--- src/rtl/memory_pkg.sv ---
// Shared types and sizing for the two-player memory (pairs) game controller.
package memory_pkg;

  localparam int NUM_CARDS = 16;
  localparam int NUM_PAIRS = 8;
  localparam int IDX_W     = 4;
  localparam int SYM_W     = 3;
  localparam int SCORE_W   = 4;

  typedef enum logic [1:0] {
    HIDDEN  = 2'd0,
    SHOWN   = 2'd1,
    MATCHED = 2'd2
  } card_state_e;

  typedef enum logic [2:0] {
    IDLE,
    WAIT_FIRST,
    WAIT_SECOND,
    SHOW,
    RESOLVE,
    GAME_OVER
  } turn_state_e;

  typedef enum logic [1:0] {
    WIN_P0  = 2'd0,
    WIN_P1  = 2'd1,
    WIN_TIE = 2'd2
  } winner_e;

  // Counter width able to hold the larger of the two timer load values.
  function automatic int timer_width(input longint unsigned a, input longint unsigned b);
    longint unsigned m;
    m = (a > b) ? a : b;
    return $clog2(m + 1);
  endfunction

  function automatic logic [SYM_W-1:0] card_sym(input logic [NUM_CARDS*SYM_W-1:0] board,
                                                 input logic [IDX_W-1:0]           idx);
    return board[SYM_W*int'(idx) +: SYM_W];
  endfunction

endpackage

--- src/rtl/memory_turn_ctrl_if.sv ---
// Player/board inputs and game-status outputs of the memory turn controller.
interface memory_turn_ctrl_if;
  import memory_pkg::*;

  logic                           start;
  logic                           pick_valid;
  logic [IDX_W-1:0]               pick_idx;
  logic [NUM_CARDS*SYM_W-1:0]     board_sym;
  logic [IDX_W-1:0]               selected1;
  logic [IDX_W-1:0]               selected2;
  logic                           par;
  logic                           flip_back;
  logic [2*NUM_CARDS-1:0]         card_state;
  logic                           player;
  logic [SCORE_W-1:0]             score0;
  logic [SCORE_W-1:0]             score1;
  logic                           game_over;
  logic [1:0]                     winner;

  modport master (
    output start, pick_valid, pick_idx, board_sym,
    input  selected1, selected2, par, flip_back, card_state,
           player, score0, score1, game_over, winner
  );

  modport slave (
    input  start, pick_valid, pick_idx, board_sym,
    output selected1, selected2, par, flip_back, card_state,
           player, score0, score1, game_over, winner
  );

endinterface

--- src/rtl/memory_turn_ctrl_timer.sv ---
// Loadable saturating down-counter; expired_o flags the cycle whose edge
// takes the count from one to zero.
module turn_timer #(
  parameter int WIDTH = 8
) (
  input  logic             clk,
  input  logic             rst_n,
  input  logic             load_i,
  input  logic [WIDTH-1:0] load_val_i,
  output logic             expired_o
);

  logic [WIDTH-1:0] count_q, count_d;

  // NOTE: every combinational output gets a default before any branch so no latch is inferred.
  always_comb begin
    count_d = count_q;
    if (load_i) begin
      count_d = load_val_i;
    end else if (count_q != '0) begin
      count_d = count_q - WIDTH'(1);
    end
  end

  // NOTE: sequential state is written with non-blocking assignments only.
  always_ff @(posedge clk or negedge rst_n) begin
    if (!rst_n) begin
      count_q <= '0;
    end else begin
      count_q <= count_d;
    end
  end

  assign expired_o = (count_q == WIDTH'(1));

endmodule

--- src/rtl/memory_turn_ctrl.sv ---
// Turn sequencer for a 16-card, two-player memory game: picks, show delay,
// match resolution, turn timeout and scoring.
module memory_turn_ctrl
  import memory_pkg::*;
#(
  parameter int unsigned SHOW_CYCLES = 50_000_000,
  parameter int unsigned TURN_CYCLES = 750_000_000
) (
  input logic               clk,
  input logic               rst_n,
  memory_turn_ctrl_if.slave bus
);

  localparam int               CNT_W     = timer_width(SHOW_CYCLES, TURN_CYCLES);
  localparam logic [CNT_W-1:0] SHOW_LOAD = CNT_W'(SHOW_CYCLES);
  localparam logic [CNT_W-1:0] TURN_LOAD = CNT_W'(TURN_CYCLES);

  turn_state_e          state_q, state_d;
  logic [IDX_W-1:0]     sel1_q, sel1_d, sel2_q, sel2_d;
  logic                 par_q, par_d;
  logic                 player_q, player_d;
  logic [SCORE_W-1:0]   score0_q, score0_d, score1_q, score1_d;
  card_state_e          card_q [NUM_CARDS];
  card_state_e          card_d [NUM_CARDS];

  logic                 show_load, turn_load, show_expired, turn_expired;
  logic                 flip_back, pick_ok;
  logic [SCORE_W:0]     pairs_won;
  winner_e              winner;
  logic [2*NUM_CARDS-1:0] card_flat;

  turn_timer #(.WIDTH(CNT_W)) u_show_timer (
    .clk        (clk),
    .rst_n      (rst_n),
    .load_i     (show_load),
    .load_val_i (SHOW_LOAD),
    .expired_o  (show_expired)
  );

  turn_timer #(.WIDTH(CNT_W)) u_turn_timer (
    .clk        (clk),
    .rst_n      (rst_n),
    .load_i     (turn_load),
    .load_val_i (TURN_LOAD),
    .expired_o  (turn_expired)
  );

  assign pick_ok   = bus.pick_valid && (card_q[bus.pick_idx] == HIDDEN);
  assign pairs_won = {1'b0, score0_q} + {1'b0, score1_q};

  always_comb begin
    state_d   = state_q;
    sel1_d    = sel1_q;
    sel2_d    = sel2_q;
    par_d     = par_q;
    player_d  = player_q;
    score0_d  = score0_q;
    score1_d  = score1_q;
    card_d    = card_q;
    show_load = 1'b0;
    turn_load = 1'b0;
    flip_back = 1'b0;

    unique case (state_q)
      IDLE, GAME_OVER: begin
        if (bus.start) begin
          for (int i = 0; i < NUM_CARDS; i++) card_d[i] = HIDDEN;
          score0_d  = '0;
          score1_d  = '0;
          player_d  = 1'b0;
          turn_load = 1'b1;
          state_d   = WAIT_FIRST;
        end
      end

      WAIT_FIRST: begin
        // A timeout in the same cycle as a pick wins; the pick is dropped.
        if (turn_expired) begin
          player_d  = ~player_q;
          turn_load = 1'b1;
        end else if (pick_ok) begin
          sel1_d               = bus.pick_idx;
          card_d[bus.pick_idx] = SHOWN;
          turn_load            = 1'b1;
          state_d              = WAIT_SECOND;
        end
      end

      WAIT_SECOND: begin
        if (turn_expired) begin
          card_d[sel1_q] = HIDDEN;
          flip_back      = 1'b1;
          player_d       = ~player_q;
          turn_load      = 1'b1;
          state_d        = WAIT_FIRST;
        end else if (pick_ok) begin
          sel2_d               = bus.pick_idx;
          card_d[bus.pick_idx] = SHOWN;
          par_d     = (card_sym(bus.board_sym, bus.pick_idx) == card_sym(bus.board_sym, sel1_q));
          show_load = 1'b1;
          state_d   = SHOW;
        end
      end

      SHOW: begin
        if (show_expired) state_d = RESOLVE;
      end

      RESOLVE: begin
        turn_load = 1'b1;
        state_d   = WAIT_FIRST;
        if (par_q) begin
          card_d[sel1_q] = MATCHED;
          card_d[sel2_q] = MATCHED;
          if (player_q) score1_d = score1_q + SCORE_W'(1);
          else          score0_d = score0_q + SCORE_W'(1);
          // This match is the last pair on the board.
          if (pairs_won == (SCORE_W+1)'(NUM_PAIRS - 1)) begin
            turn_load = 1'b0;
            state_d   = GAME_OVER;
          end
        end else begin
          card_d[sel1_q] = HIDDEN;
          card_d[sel2_q] = HIDDEN;
          flip_back      = 1'b1;
          player_d       = ~player_q;
        end
      end

      default: state_d = IDLE;
    endcase
  end

  always_ff @(posedge clk or negedge rst_n) begin
    if (!rst_n) begin
      state_q  <= IDLE;
      sel1_q   <= '0;
      sel2_q   <= '0;
      par_q    <= 1'b0;
      player_q <= 1'b0;
      score0_q <= '0;
      score1_q <= '0;
      // NOTE: the card array is only 16 entries and must read HIDDEN straight out of reset, so it is reset like ordinary flops.
      for (int i = 0; i < NUM_CARDS; i++) card_q[i] <= HIDDEN;
    end else begin
      state_q  <= state_d;
      sel1_q   <= sel1_d;
      sel2_q   <= sel2_d;
      par_q    <= par_d;
      player_q <= player_d;
      score0_q <= score0_d;
      score1_q <= score1_d;
      card_q   <= card_d;
    end
  end

  always_comb begin
    winner = WIN_P0;
    if (state_q == GAME_OVER) begin
      if (score1_q > score0_q)       winner = WIN_P1;
      else if (score1_q == score0_q) winner = WIN_TIE;
    end
  end

  always_comb begin
    card_flat = '0;
    for (int i = 0; i < NUM_CARDS; i++) card_flat[2*i +: 2] = card_q[i];
  end

  assign bus.selected1  = sel1_q;
  assign bus.selected2  = sel2_q;
  assign bus.par        = par_q;
  assign bus.flip_back  = flip_back;
  assign bus.card_state = card_flat;
  assign bus.player     = player_q;
  assign bus.score0     = score0_q;
  assign bus.score1     = score1_q;
  assign bus.game_over  = (state_q == GAME_OVER);
  assign bus.winner     = winner;

endmodule

--- src/flat_wrapper.sv ---
// flat-port wrapper written by rule: the top's interface ports become plain ports
module memory_turn_ctrl_flat import memory_pkg::*;
#(
  parameter int unsigned SHOW_CYCLES = 50_000_000,
  parameter int unsigned TURN_CYCLES = 750_000_000
)
  (clk, rst_n, bus_start, bus_pick_valid, bus_pick_idx, bus_board_sym, bus_selected1, bus_selected2, bus_par, bus_flip_back, bus_card_state, bus_player, bus_score0, bus_score1, bus_game_over, bus_winner);
  memory_turn_ctrl_if bus_i ();
  input logic clk;
  input logic rst_n;
  input wire logic [$bits(bus_i.start)-1:0] bus_start;
  input wire logic [$bits(bus_i.pick_valid)-1:0] bus_pick_valid;
  input wire logic [$bits(bus_i.pick_idx)-1:0] bus_pick_idx;
  input wire logic [$bits(bus_i.board_sym)-1:0] bus_board_sym;
  output wire logic [$bits(bus_i.selected1)-1:0] bus_selected1;
  output wire logic [$bits(bus_i.selected2)-1:0] bus_selected2;
  output wire logic [$bits(bus_i.par)-1:0] bus_par;
  output wire logic [$bits(bus_i.flip_back)-1:0] bus_flip_back;
  output wire logic [$bits(bus_i.card_state)-1:0] bus_card_state;
  output wire logic [$bits(bus_i.player)-1:0] bus_player;
  output wire logic [$bits(bus_i.score0)-1:0] bus_score0;
  output wire logic [$bits(bus_i.score1)-1:0] bus_score1;
  output wire logic [$bits(bus_i.game_over)-1:0] bus_game_over;
  output wire logic [$bits(bus_i.winner)-1:0] bus_winner;
  assign bus_i.start = bus_start;
  assign bus_i.pick_valid = bus_pick_valid;
  assign bus_i.pick_idx = bus_pick_idx;
  assign bus_i.board_sym = bus_board_sym;
  assign bus_selected1 = bus_i.selected1;
  assign bus_selected2 = bus_i.selected2;
  assign bus_par = bus_i.par;
  assign bus_flip_back = bus_i.flip_back;
  assign bus_card_state = bus_i.card_state;
  assign bus_player = bus_i.player;
  assign bus_score0 = bus_i.score0;
  assign bus_score1 = bus_i.score1;
  assign bus_game_over = bus_i.game_over;
  assign bus_winner = bus_i.winner;
  memory_turn_ctrl #(.SHOW_CYCLES(SHOW_CYCLES), .TURN_CYCLES(TURN_CYCLES)) u_core (.clk(clk), .rst_n(rst_n), .bus(bus_i));
endmodule
--- config.mk ---
export PLATFORM = asap7
export DESIGN_NAME = memory_turn_ctrl_flat
export DESIGN_NICKNAME = d
export VERILOG_FILES = /design/src/rtl/memory_pkg.sv /design/src/rtl/memory_turn_ctrl_if.sv /design/src/rtl/memory_turn_ctrl_timer.sv /design/src/rtl/memory_turn_ctrl.sv /design/src/flat_wrapper.sv
export SDC_FILE = /design/constraint.sdc
export NUM_CORES = 1
export LEC_CHECK = 0
export BUFFER_PORTS_ARGS = -buffer_cell BUFx2_ASAP7_75t_R
export CORE_ASPECT_RATIO = 0.75
export CORE_UTILIZATION = 35
export CORNER = WC
export CTS_CLUSTER_SIZE = 10
export DETAILED_ROUTE_END_ITERATION = 12
export PLACE_DENSITY = 0.6
export SLEW_MARGIN = 20
export SYNTH_ARGS = -nofsm -noshare
export SYNTH_HDL_FRONTEND = slang
export SYNTH_SLANG_ARGS = --single-unit
--- constraint.sdc ---
# times in ps, capacitances in fF
create_clock -name clk -period 500 [get_ports clk]
set_input_delay 25 -clock clk [delete_from_list [all_inputs] [get_ports clk]]
set_output_delay 25 -clock clk [all_outputs]
set_load 1 [all_outputs]
# ---- After elaboration in Yosys (flattened, before gate mapping)
# Cells that the tools add are included.
dict set report totals {
  register_bits 113
  out_inout_bits 54
  input_bits 56
}
dict set report op_classes {
  eq_ne 20
  add_sub_neg 5
  bitwise 18
  n_shift 2
  muxes 53
  n_lt_le_gt_ge 7
  multipliers 2
  n_reduce_logical 22
}
# cell count
set op_table {}
lappend op_table {{two-way mux 32 bit} 5}
lappend op_table {{one-hot mux 32 bit (4 select lines)} 1}
lappend op_table {{two-way mux 30 bit} 4}
lappend op_table {{indexed part select 48 x 32 -> 3 bit} 2}
lappend op_table {{AND 32 bit} 2}
lappend op_table {{inverter 32 bit} 2}
lappend op_table {{== test 30 x 1 -> 1 bit, second input constant} 2}
lappend op_table {{nonzero test 30 bit} 2}
lappend op_table {{subtractor 30 x 1 -> 30 bit, second input constant} 2}
lappend op_table {{AND 16 bit} 3}
lappend op_table {{inverter 16 bit} 3}
lappend op_table {{bitwise OR 16 bit} 3}
lappend op_table {{demux 2 bit (select 4 bit)} 3}
lappend op_table {{two-way mux 3 bit} 8}
lappend op_table {{two-way mux 4 bit} 5}
lappend op_table {{two-way mux 2 bit} 8}
lappend op_table {{one-hot mux 4 bit (2 select lines)} 2}
lappend op_table {{>= comparator 5 bit, second input constant} 3}
lappend op_table {{less-than comparator 5 x 1 -> 1 bit, second input constant} 3}
lappend op_table {{inverter 4 -> 5 bit} 3}
lappend op_table {{one-hot mux 3 bit (5 select lines)} 1}
lappend op_table {{multiplier 2 x 4 -> 6 bit, first input constant} 2}
lappend op_table {{two-way mux 1 bit} 12}
lappend op_table {{AND reduction 4 bit} 3}
lappend op_table {{26 further kinds} 45}

# ---- Depth between registers and ports, before layout
# Gate-level depths: netlist of the first run.
dict set report logic_depth {
  ltp_word 10
  ltp_mapped 10
}

# ---- Cells and area by module
# A second synthesis of the first run with hierarchy kept.
dict set report unflattened {
  cells_unflattened 1102
  hier_area_um2 137.985
}
# mod area_per_inst_um2 n_inst cells_per_inst
set modules_own_cells {}
lappend modules_own_cells {memory_turn_ctrl 73.017 1 632}
lappend modules_own_cells {turn_timer 32.484 2 235}

# ---- Worst setup path after synthesis of the first run
# OpenSTA, ideal clock, no wires.
dict set report synth_timing {
  path_kind {register to register}
  start {register u_core.u_turn_timer.count_q[4]}
  end {register u_core.u_turn_timer.count_q[27]}
  path_stages_with_launch 9
  arrival_time_ps 498.5
  period_less_slack_ps 535.8
  path_slack_ps -35.8
  path_cell_list {DFFASRHQNx1 -> AND4x1 -> AND5x1 -> AND3x1 -> AND3x1 -> OR2x2 -> OAI21x1 -> BUFx2 -> NAND2x1}
}
dict set report synth_via {
  elab_chain_len 4
  elab_cells_between_ends 9
  classes_between {add/sub (1); eq/ne (1); mux (5); reduce/logical (2)}
}
# item line
set synth_rtl {}
lappend synth_rtl {{start: declaration} memory_turn_ctrl_timer.sv:13} ;# logic [WIDTH-1:0] count_q, count_d;
lappend synth_rtl {{start signal: assignment} memory_turn_ctrl_timer.sv:30} ;# count_q <= count_d;
lappend synth_rtl {{parallel branches: the longest is 4 deep, another holds subtractor 30 x 1 -> 30 bit} -}
# Several ways; the timed one is not identified. The select of a mux whose other input is x is not followed.
# A chain may end at the register's enable or synchronous reset.

# ---- Final worst setup path of the first run
dict set report layout_timing {
  start {register u_core.card_q (netlist bit u_core.bus.card_state[31])}
  end {register u_core.card_q (netlist bit u_core.bus.card_state[6])}
}
dict set report layout_via {
  elab_chain_len 8
  elab_cells_between_ends 9
  classes_between {mux (7); reduce/logical (2)}
}
# item line
set layout_rtl {}
lappend layout_rtl {{start: declaration} memory_turn_ctrl.sv:23} ;# card_state_e card_q [NUM_CARDS];
lappend layout_rtl {{start signal: assignment} memory_turn_ctrl.sv:153} ;# card_q <= card_d;
lappend layout_rtl {{binary-select mux 2 bit (select 4 bit) (*)} memory_turn_ctrl.sv:48} ;# assign pick_ok = bus.pick_valid && (card_q[bus.pick_idx] == HIDDEN);
lappend layout_rtl {{two-way mux 2 bit (implied by the code) (*) (2 in a row)} memory_turn_ctrl.sv:48}
lappend layout_rtl {{logical NOT 2 bit (*)} memory_turn_ctrl.sv:48}
lappend layout_rtl {{logical AND 1 bit (*)} memory_turn_ctrl.sv:48}
lappend layout_rtl {{two-way mux 32 bit (*)} -}
lappend layout_rtl {{two-way mux 32 bit (on tied branches)} -}
lappend layout_rtl {{one-hot mux 32 bit (4 select lines) (*)} -}
# Mark *: on every way between the ends. The rest lies on a longest branch, timed or not. The select of a mux whose other input is x is not followed.

==> results of run 1 <==
==> worst max-delay path, delay by kind of cell, from the launching register on <==
family / cells / cell delay (ps)
AND/OR/NAND/NOR: 3 / 182
flip-flops: 1 / 92
buffers and inverters: 1 / 36
AO/OA/AOI/OAI: 4 / 151
==> sequential cells by signal (all words and copies together) (netlist names) <==
| signal | count |
|---|---|
| u_core.bus.player | 1 |
| u_core.state_q | 3 |
| u_core.bus.score1 | 4 |
| u_core.bus.par | 1 |
| u_core.bus.card_state | 32 |
| u_core.u_turn_timer.count_q | 30 |
| u_core.u_show_timer.count_q | 30 |
| u_core.bus.selected2 | 4 |
| u_core.bus.selected1 | 4 |
| u_core.bus.score0 | 4 |
==> final timing paths <==
kind                                                                   from                                           to  slack [ps]  cells past startpoint
worst max-delay path                  u_core.bus.card_state[31]$_DFFE_PN0P_         u_core.bus.card_state[6]$_DFFE_PN0P_         0.5                      8
worst min-delay path                                        bus_pick_idx[2]         u_core.bus.card_state[4]$_DFFE_PN0P_           8                      4
worst max register to register        u_core.bus.card_state[31]$_DFFE_PN0P_         u_core.bus.card_state[6]$_DFFE_PN0P_         0.5                      8
worst min register to register  u_core.u_show_timer.count_q[29]$_DFFE_PN0P_  u_core.u_show_timer.count_q[29]$_DFFE_PN0P_          86                      1
max in group asynchronous                                             rst_n             u_core.bus.score1[0]$_DFFE_PN0P_         422                      5
min in group asynchronous                                             rst_n                u_core.bus.player$_DFFE_PN0P_          11                      5
==> synth_stat cells, drive strengths merged, types with 24 or more instances <==
master	n	area, sq um
OA211	54	6.299
NAND2	81	7.086
OR3	33	2.887
AND3	63	5.511
XNOR2	33	5.293
INV	107	4.695
DFFASRHQN	113	42.84
AND2	72	6.299
NOR2	32	2.799
AO32	24	2.799
AO21	66	5.774
BUF	58	4.447
==> layer usage <==
metal | routed length (um) | track usage [%] | share of wire, % | vias to the layer above
M7 | 0 | 0 | 0 | -
M6 | 0 | 0 | 0 | 0
M5 | 46 | 1.305 | 1.5 | 0
M4 | 353 | 2.787 | 12 | 76
M3 | 1287 | 14.81 | 43 | 641
M2 | 1333 | 23.88 | 44 | 5606
M1 | - | - | - | 3779
==> logic make-up after synthesis <==
| group | Yosys count | share of synthesized area [%] |
|---|---|---|
| other | 1 | 0.03690 |
| XOR/XNOR | 49 | 6.630 |
| adder cells (fa/ha/maj) | 3 | 0.3321 |
| AND/OR/NAND/NOR | 346 | 26.94 |
| AO/OA/AOI/OAI | 231 | 22.21 |
| flip-flops | 113 | 36.14 |
| buffers and inverters | 165 | 7.712 |
==> metrics by stage <==
step	cell area, sq um	setup slack [ps]	setup TNS (ps)	total power, mW	hold slack [ps]
floorplan	124.0	-4.647	-17.91	0.7599	-3.248
global placement	142.7	11.68	0	0.9019	65.60
detailed placement	142.7	4.428	0	0.9027	66.08
CTS	149.5	0.6070	0	1.148	2.336
global route	151.0	-5.831	-33.96	1.208	4.627
finish	151.0	0.4980	0	1.164	7.514
==> layout make-up <==
| cell class | count | area (sq um) | area share [%] |
|---|---|---|---|
| clock buffer | 19 | 3.645 | 2.413 |
| clock inverter | 13 | 1.473 | 0.9750 |
| inverter | 107 | 4.739 | 3.137 |
| multi-input combinational | 629 | 67.45 | 44.66 |
| sequential | 113 | 42.84 | 28.36 |
| tap | 116 | 3.383 | 2.240 |
| tie | 113 | 4.943 | 3.273 |
| timing repair buffer | 289 | 22.57 | 14.94 |
==> repair_timing <==
item	in CTS	in global routing
setup buffers	8	13
gates cloned	0	1
hold buffers	11	1
setup endpoints to repair	6	44
pin swaps	4	14
hold endpoints to repair	70	2
==> report_power, final <==
| part | total (mW) | internal, mW | leakage (nW) | switching [mW] |
|---|---|---|---|---|
| combinational | 0.674 | 0.327 | 1400 | 0.346 |
| sequential | 0.256 | 0.224 | 250 | 0.0319 |
| clock | 0.234 | 0.130 | 96.1 | 0.103 |
| total | 1.16 | 0.681 | 1750 | 0.481 |
==> run metrics, run 1 <==
layout cell share with drive strength beyond 1 43.02%; Util after Layout 45.45%; Post-Synthesis Cells 908; H-tree depth 4; fin cells 1399; Hold Path Class primary input to flop; cell breakdown of the critical path AND3x1, AOI211x1, OA21x2, OR5x1, BUFx6f, OR3x1, OA33x2, OAI22x1; nets@finish 1326; CP endpoint kind flop; status completed; dpl hpwl 2282 um; Max stage delay cell, worst path DFFASRHQNx1; global-route wire length before repair 4626 um; commonest non-fill, non-tap cell in the layout BUFx2; Synth async-reset ratio 100.0%; Leak 1751 nW; Slew @ Worst Pin 138.1 ps; PwrDens 7707 nW/um^2; CTS clk-pin slew, worst paths 25 ps; Synth Flop Type DFFASRHQNx1; Crit Path Category flop to flop; Core ar. 332.3 sq um; number of hold violations in the final report 0; row count 58; clk buf depth 2; worst-skew pair later-pin latency 125 ps; Placed Cells 1333; worst path required time 589 ps; Diodes inserted 0; Syn Std Cell Area 118.5 sq um; Setup violations, final 0; crit path time final 499.5 ps; #FFs+latches synth 113; CP Max Fanout 7; Remaining Overflow, GRT 0; Die Ht 17.94 um; Avg Vias per Cell 7.221; Root Driver BUFx4; Max Cap Viol 0; Synth Area per Inst 0.1305 sq um; Die ar. 417.1 sq um; slowest stage delay, CP 92 ps; total track usage 8.653%; vias in the first global route 8701; total wire length 3021 um; post-synthesis sequential area ratio 36.14%; period utilization 99.90%; Final Skew 9.301 ps; largest net degree at the start of global routing 54; Slew HR 56.84%; CP Data Arrival Time 588 ps; Final ANT Viol Nets 0; Slew Viols, Final 0; Yosys warnings 1; PortBufs 109; DR pass1 iterations 4; Area Overhead vs Synth 27.42%; RSZ-0062 raised after global routing true; CTS buffer count 17; Via Count 10100; clock sink count 113; Max VDD drop 3.012 mV; leading cell types in the layout, fill and taps excluded BUFx2, DFFASRHQNx1, TIEHIx1, INVx1, NAND2x1; Max Fclk 2002 MHz; Fillers 1710; synth unique cells 36; starting density of the core 35.67%; die width 23.25 um; Remaining DRCs 0; Worst Setup Start Kind flop; routability congestion estimate 0.5964; Starting DRT DRC Count 343; CTS tree done; WL/cell 2.159 um; Ports 110
Power figures use the tool's default switching activity.
==> inputs of run 2 (changes only) <==
- GPL_TIMING_DRIVEN: unset -> 0
==> run metrics, run 2 (same netlist as run 1, synthesis figures left out) <==
CTS buffer count 17 (unchanged); Sequential cell area 42.84 sq um (unchanged); global-route wire length before repair 4815 um (+4.1%); fin cells 1403 (+0.29%); Remaining DRCs 0 (unchanged); TNS Setup -655.0 ps (-655.0 ps); Area Overhead vs Synth 31.14%; Largest register FFs 32 (unchanged); worst-skew pair later-pin latency 124 ps (about the same); Final Skew 7.984 ps (-1.317 ps); Fillers 1759 (+2.9%); Leak 1866 nW (+6.6%); row count 58 (unchanged); Final ANT Viol Nets 0 (unchanged); worst path required time 586 ps (-3 ps); grt M4 use 3.357% (+0.57 points); dpl hpwl 2323 um (+1.8%); PortBufs 109 (unchanged); Worst Setup Start Kind flop; layout cell share with drive strength beyond 1 44.76% (+1.7 points); Core ar. 332.3 sq um (unchanged); clock sink count 113 (unchanged); failing checks setup timing; Setup violations, final 57 (+57); Starting DRT DRC Count 208 (-39%); Die Ht 17.94 um (unchanged); nets@finish 1331 (+0.38%); Slew HR 46.87% (-10 points); final worst setup slack -22.60 ps (-23.10 ps); overall power 1.228 mW (+5.5%); RSZ-0062 raised after global routing true; PwrDens 7902 nW/um^2 (+2.5%); leading cell types in the layout, fill and taps excluded BUFx2, DFFASRHQNx1, TIEHIx1, INVx1, NAND2x1; routability congestion estimate 0.5898 (-1.1%); Via Count 10220 (+1.2%); area of the multi-input gates 69.04 sq um (+2.4%); CTS tree done; Die ar. 417.1 sq um (unchanged); M2 track demand over resource 25.37% (+1.5 points); Crit Path Category flop to flop; CP endpoint kind flop; crit path time final 522.6 ps (+23.10 ps); Max VDD drop 4.487 mV (+49%); total track usage 9.236% (+0.58 points); CTS clk-pin slew, worst paths 22 ps (-3 ps); GR Layer Usage M3 15.41% (+0.60 points); Slew Viols, Final 0 (unchanged); largest net degree at the start of global routing 43 (-20%); number of hold violations in the final report 0 (unchanged); WL/cell 2.340 um (+8.4%); commonest non-fill, non-tap cell in the layout BUFx2; DR pass1 iterations 4 (unchanged); total wire length 3283 um (+8.7%); Slew @ Worst Pin 170.0 ps (+31.89 ps); status finished with violations; clk buf depth 2 (unchanged); H-tree depth 4 (unchanged); Max Fclk 1914 MHz (-4.4%); Root Driver BUFx4; Ports 110 (unchanged); CP Data Arrival Time 609 ps (+21 ps); Avg Vias per Cell 7.286 (+0.90%); Post-Place Worst Slack -73.24 ps (-77.67 ps); period utilization 104.5% (+4.6 points); Diodes inserted 0 (unchanged); die width 23.25 um (unchanged); CP Max Fanout 5 (-2); vias in the first global route 8837 (+1.6%); Max Cap Viol 0 (unchanged); busiest grt layer M2; starting density of the core 35.67% (unchanged); Util after Layout 46.78% (+1.3 points); Remaining Overflow, GRT 0 (unchanged); Hold Path Class primary input to flop; Placed Cells 1247 (-6.5%)
## run 2: repair_timing
| action | CTS | global route |
|---|---|---|
| cloned | 1 | 3 |
| setup buffers | 59 | 55 |
| pin swaps | 20 | 28 |
| endpoints found under the setup margin | 89 | 78 |
| hold endpoints to repair | 125 | 4 |
| hold buffers | 7 | 2 |
| resized for setup | 56 | 54 |
## run 2: final cells by class
class                   instances  area share (%)
well taps                     116           2.176
multi-input cells             631           44.41
plain buffers                  54           3.508
tie cells                     113           3.180
inverters                     107           3.076
repair buffers                238           12.63
clock buffers                  25           3.161
flip-flops and latches        113           27.56
clock inverters                 6          0.3001
## run 2: per-stage QoR
stage | instance area (sq um) | hold WS (ps)
finish | 155.5 | 8.962
global route | 155.5 | 3.036
CTS | 148.2 | 7.762
detailed placement | 136.3 | 36.45
global placement | 135.3 | 80.52
floorplan | 124.0 | -3.248
## run 2: path summary, 6_finish.rpt
kind                                                                  start                                           to  slack (ps)  depth (start not counted)
max in group asynchronous                                             rst_n        u_core.bus.card_state[29]$_DFFE_PN0P_         341                          8
min in group asynchronous                                             rst_n  u_core.u_show_timer.count_q[22]$_DFFE_PN0P_          14                          6
worst max-delay path                  u_core.bus.card_state[24]$_DFFE_PN0P_         u_core.bus.card_state[6]$_DFFE_PN0P_         -23                          8
worst min-delay path                                        bus_pick_idx[3]        u_core.bus.card_state[26]$_DFFE_PN0P_           9                          4
worst min register to register  u_core.u_show_timer.count_q[29]$_DFFE_PN0P_  u_core.u_show_timer.count_q[29]$_DFFE_PN0P_          80                          1
worst max register to register        u_core.bus.card_state[24]$_DFFE_PN0P_         u_core.bus.card_state[6]$_DFFE_PN0P_         -23                          8
## run 2: power by group
| group | leakage (nW) | switching (mW) | total [mW] | internal [mW] |
|---|---|---|---|---|
| logic | 1510 | 0.358 | 0.712 | 0.352 |
| clock network | 108 | 0.0910 | 0.254 | 0.162 |
| registers | 250 | 0.0388 | 0.263 | 0.224 |
## run 2: worst max-delay path: stages, from the launching register on
cell and delay, ps:
DFFASRHQNx1 91, AND2x2 38, AOI211x1 28, OA21x2 43, OR5x1 88, BUFx6f 40, OR3x1 63, OA33x2 70
OAI22x1 22
## run 2: metal layers
| metal | vias to the layer above | wire length (um) |
|---|---|---|
| M3 | 736 | 1387 |
| M1 | 3790 | - |
| M7 | - | 0 |
| M5 | 0 | 67 |
| M4 | 93 | 423 |
| M2 | 5603 | 1405 |
| M6 | 0 | 0 |
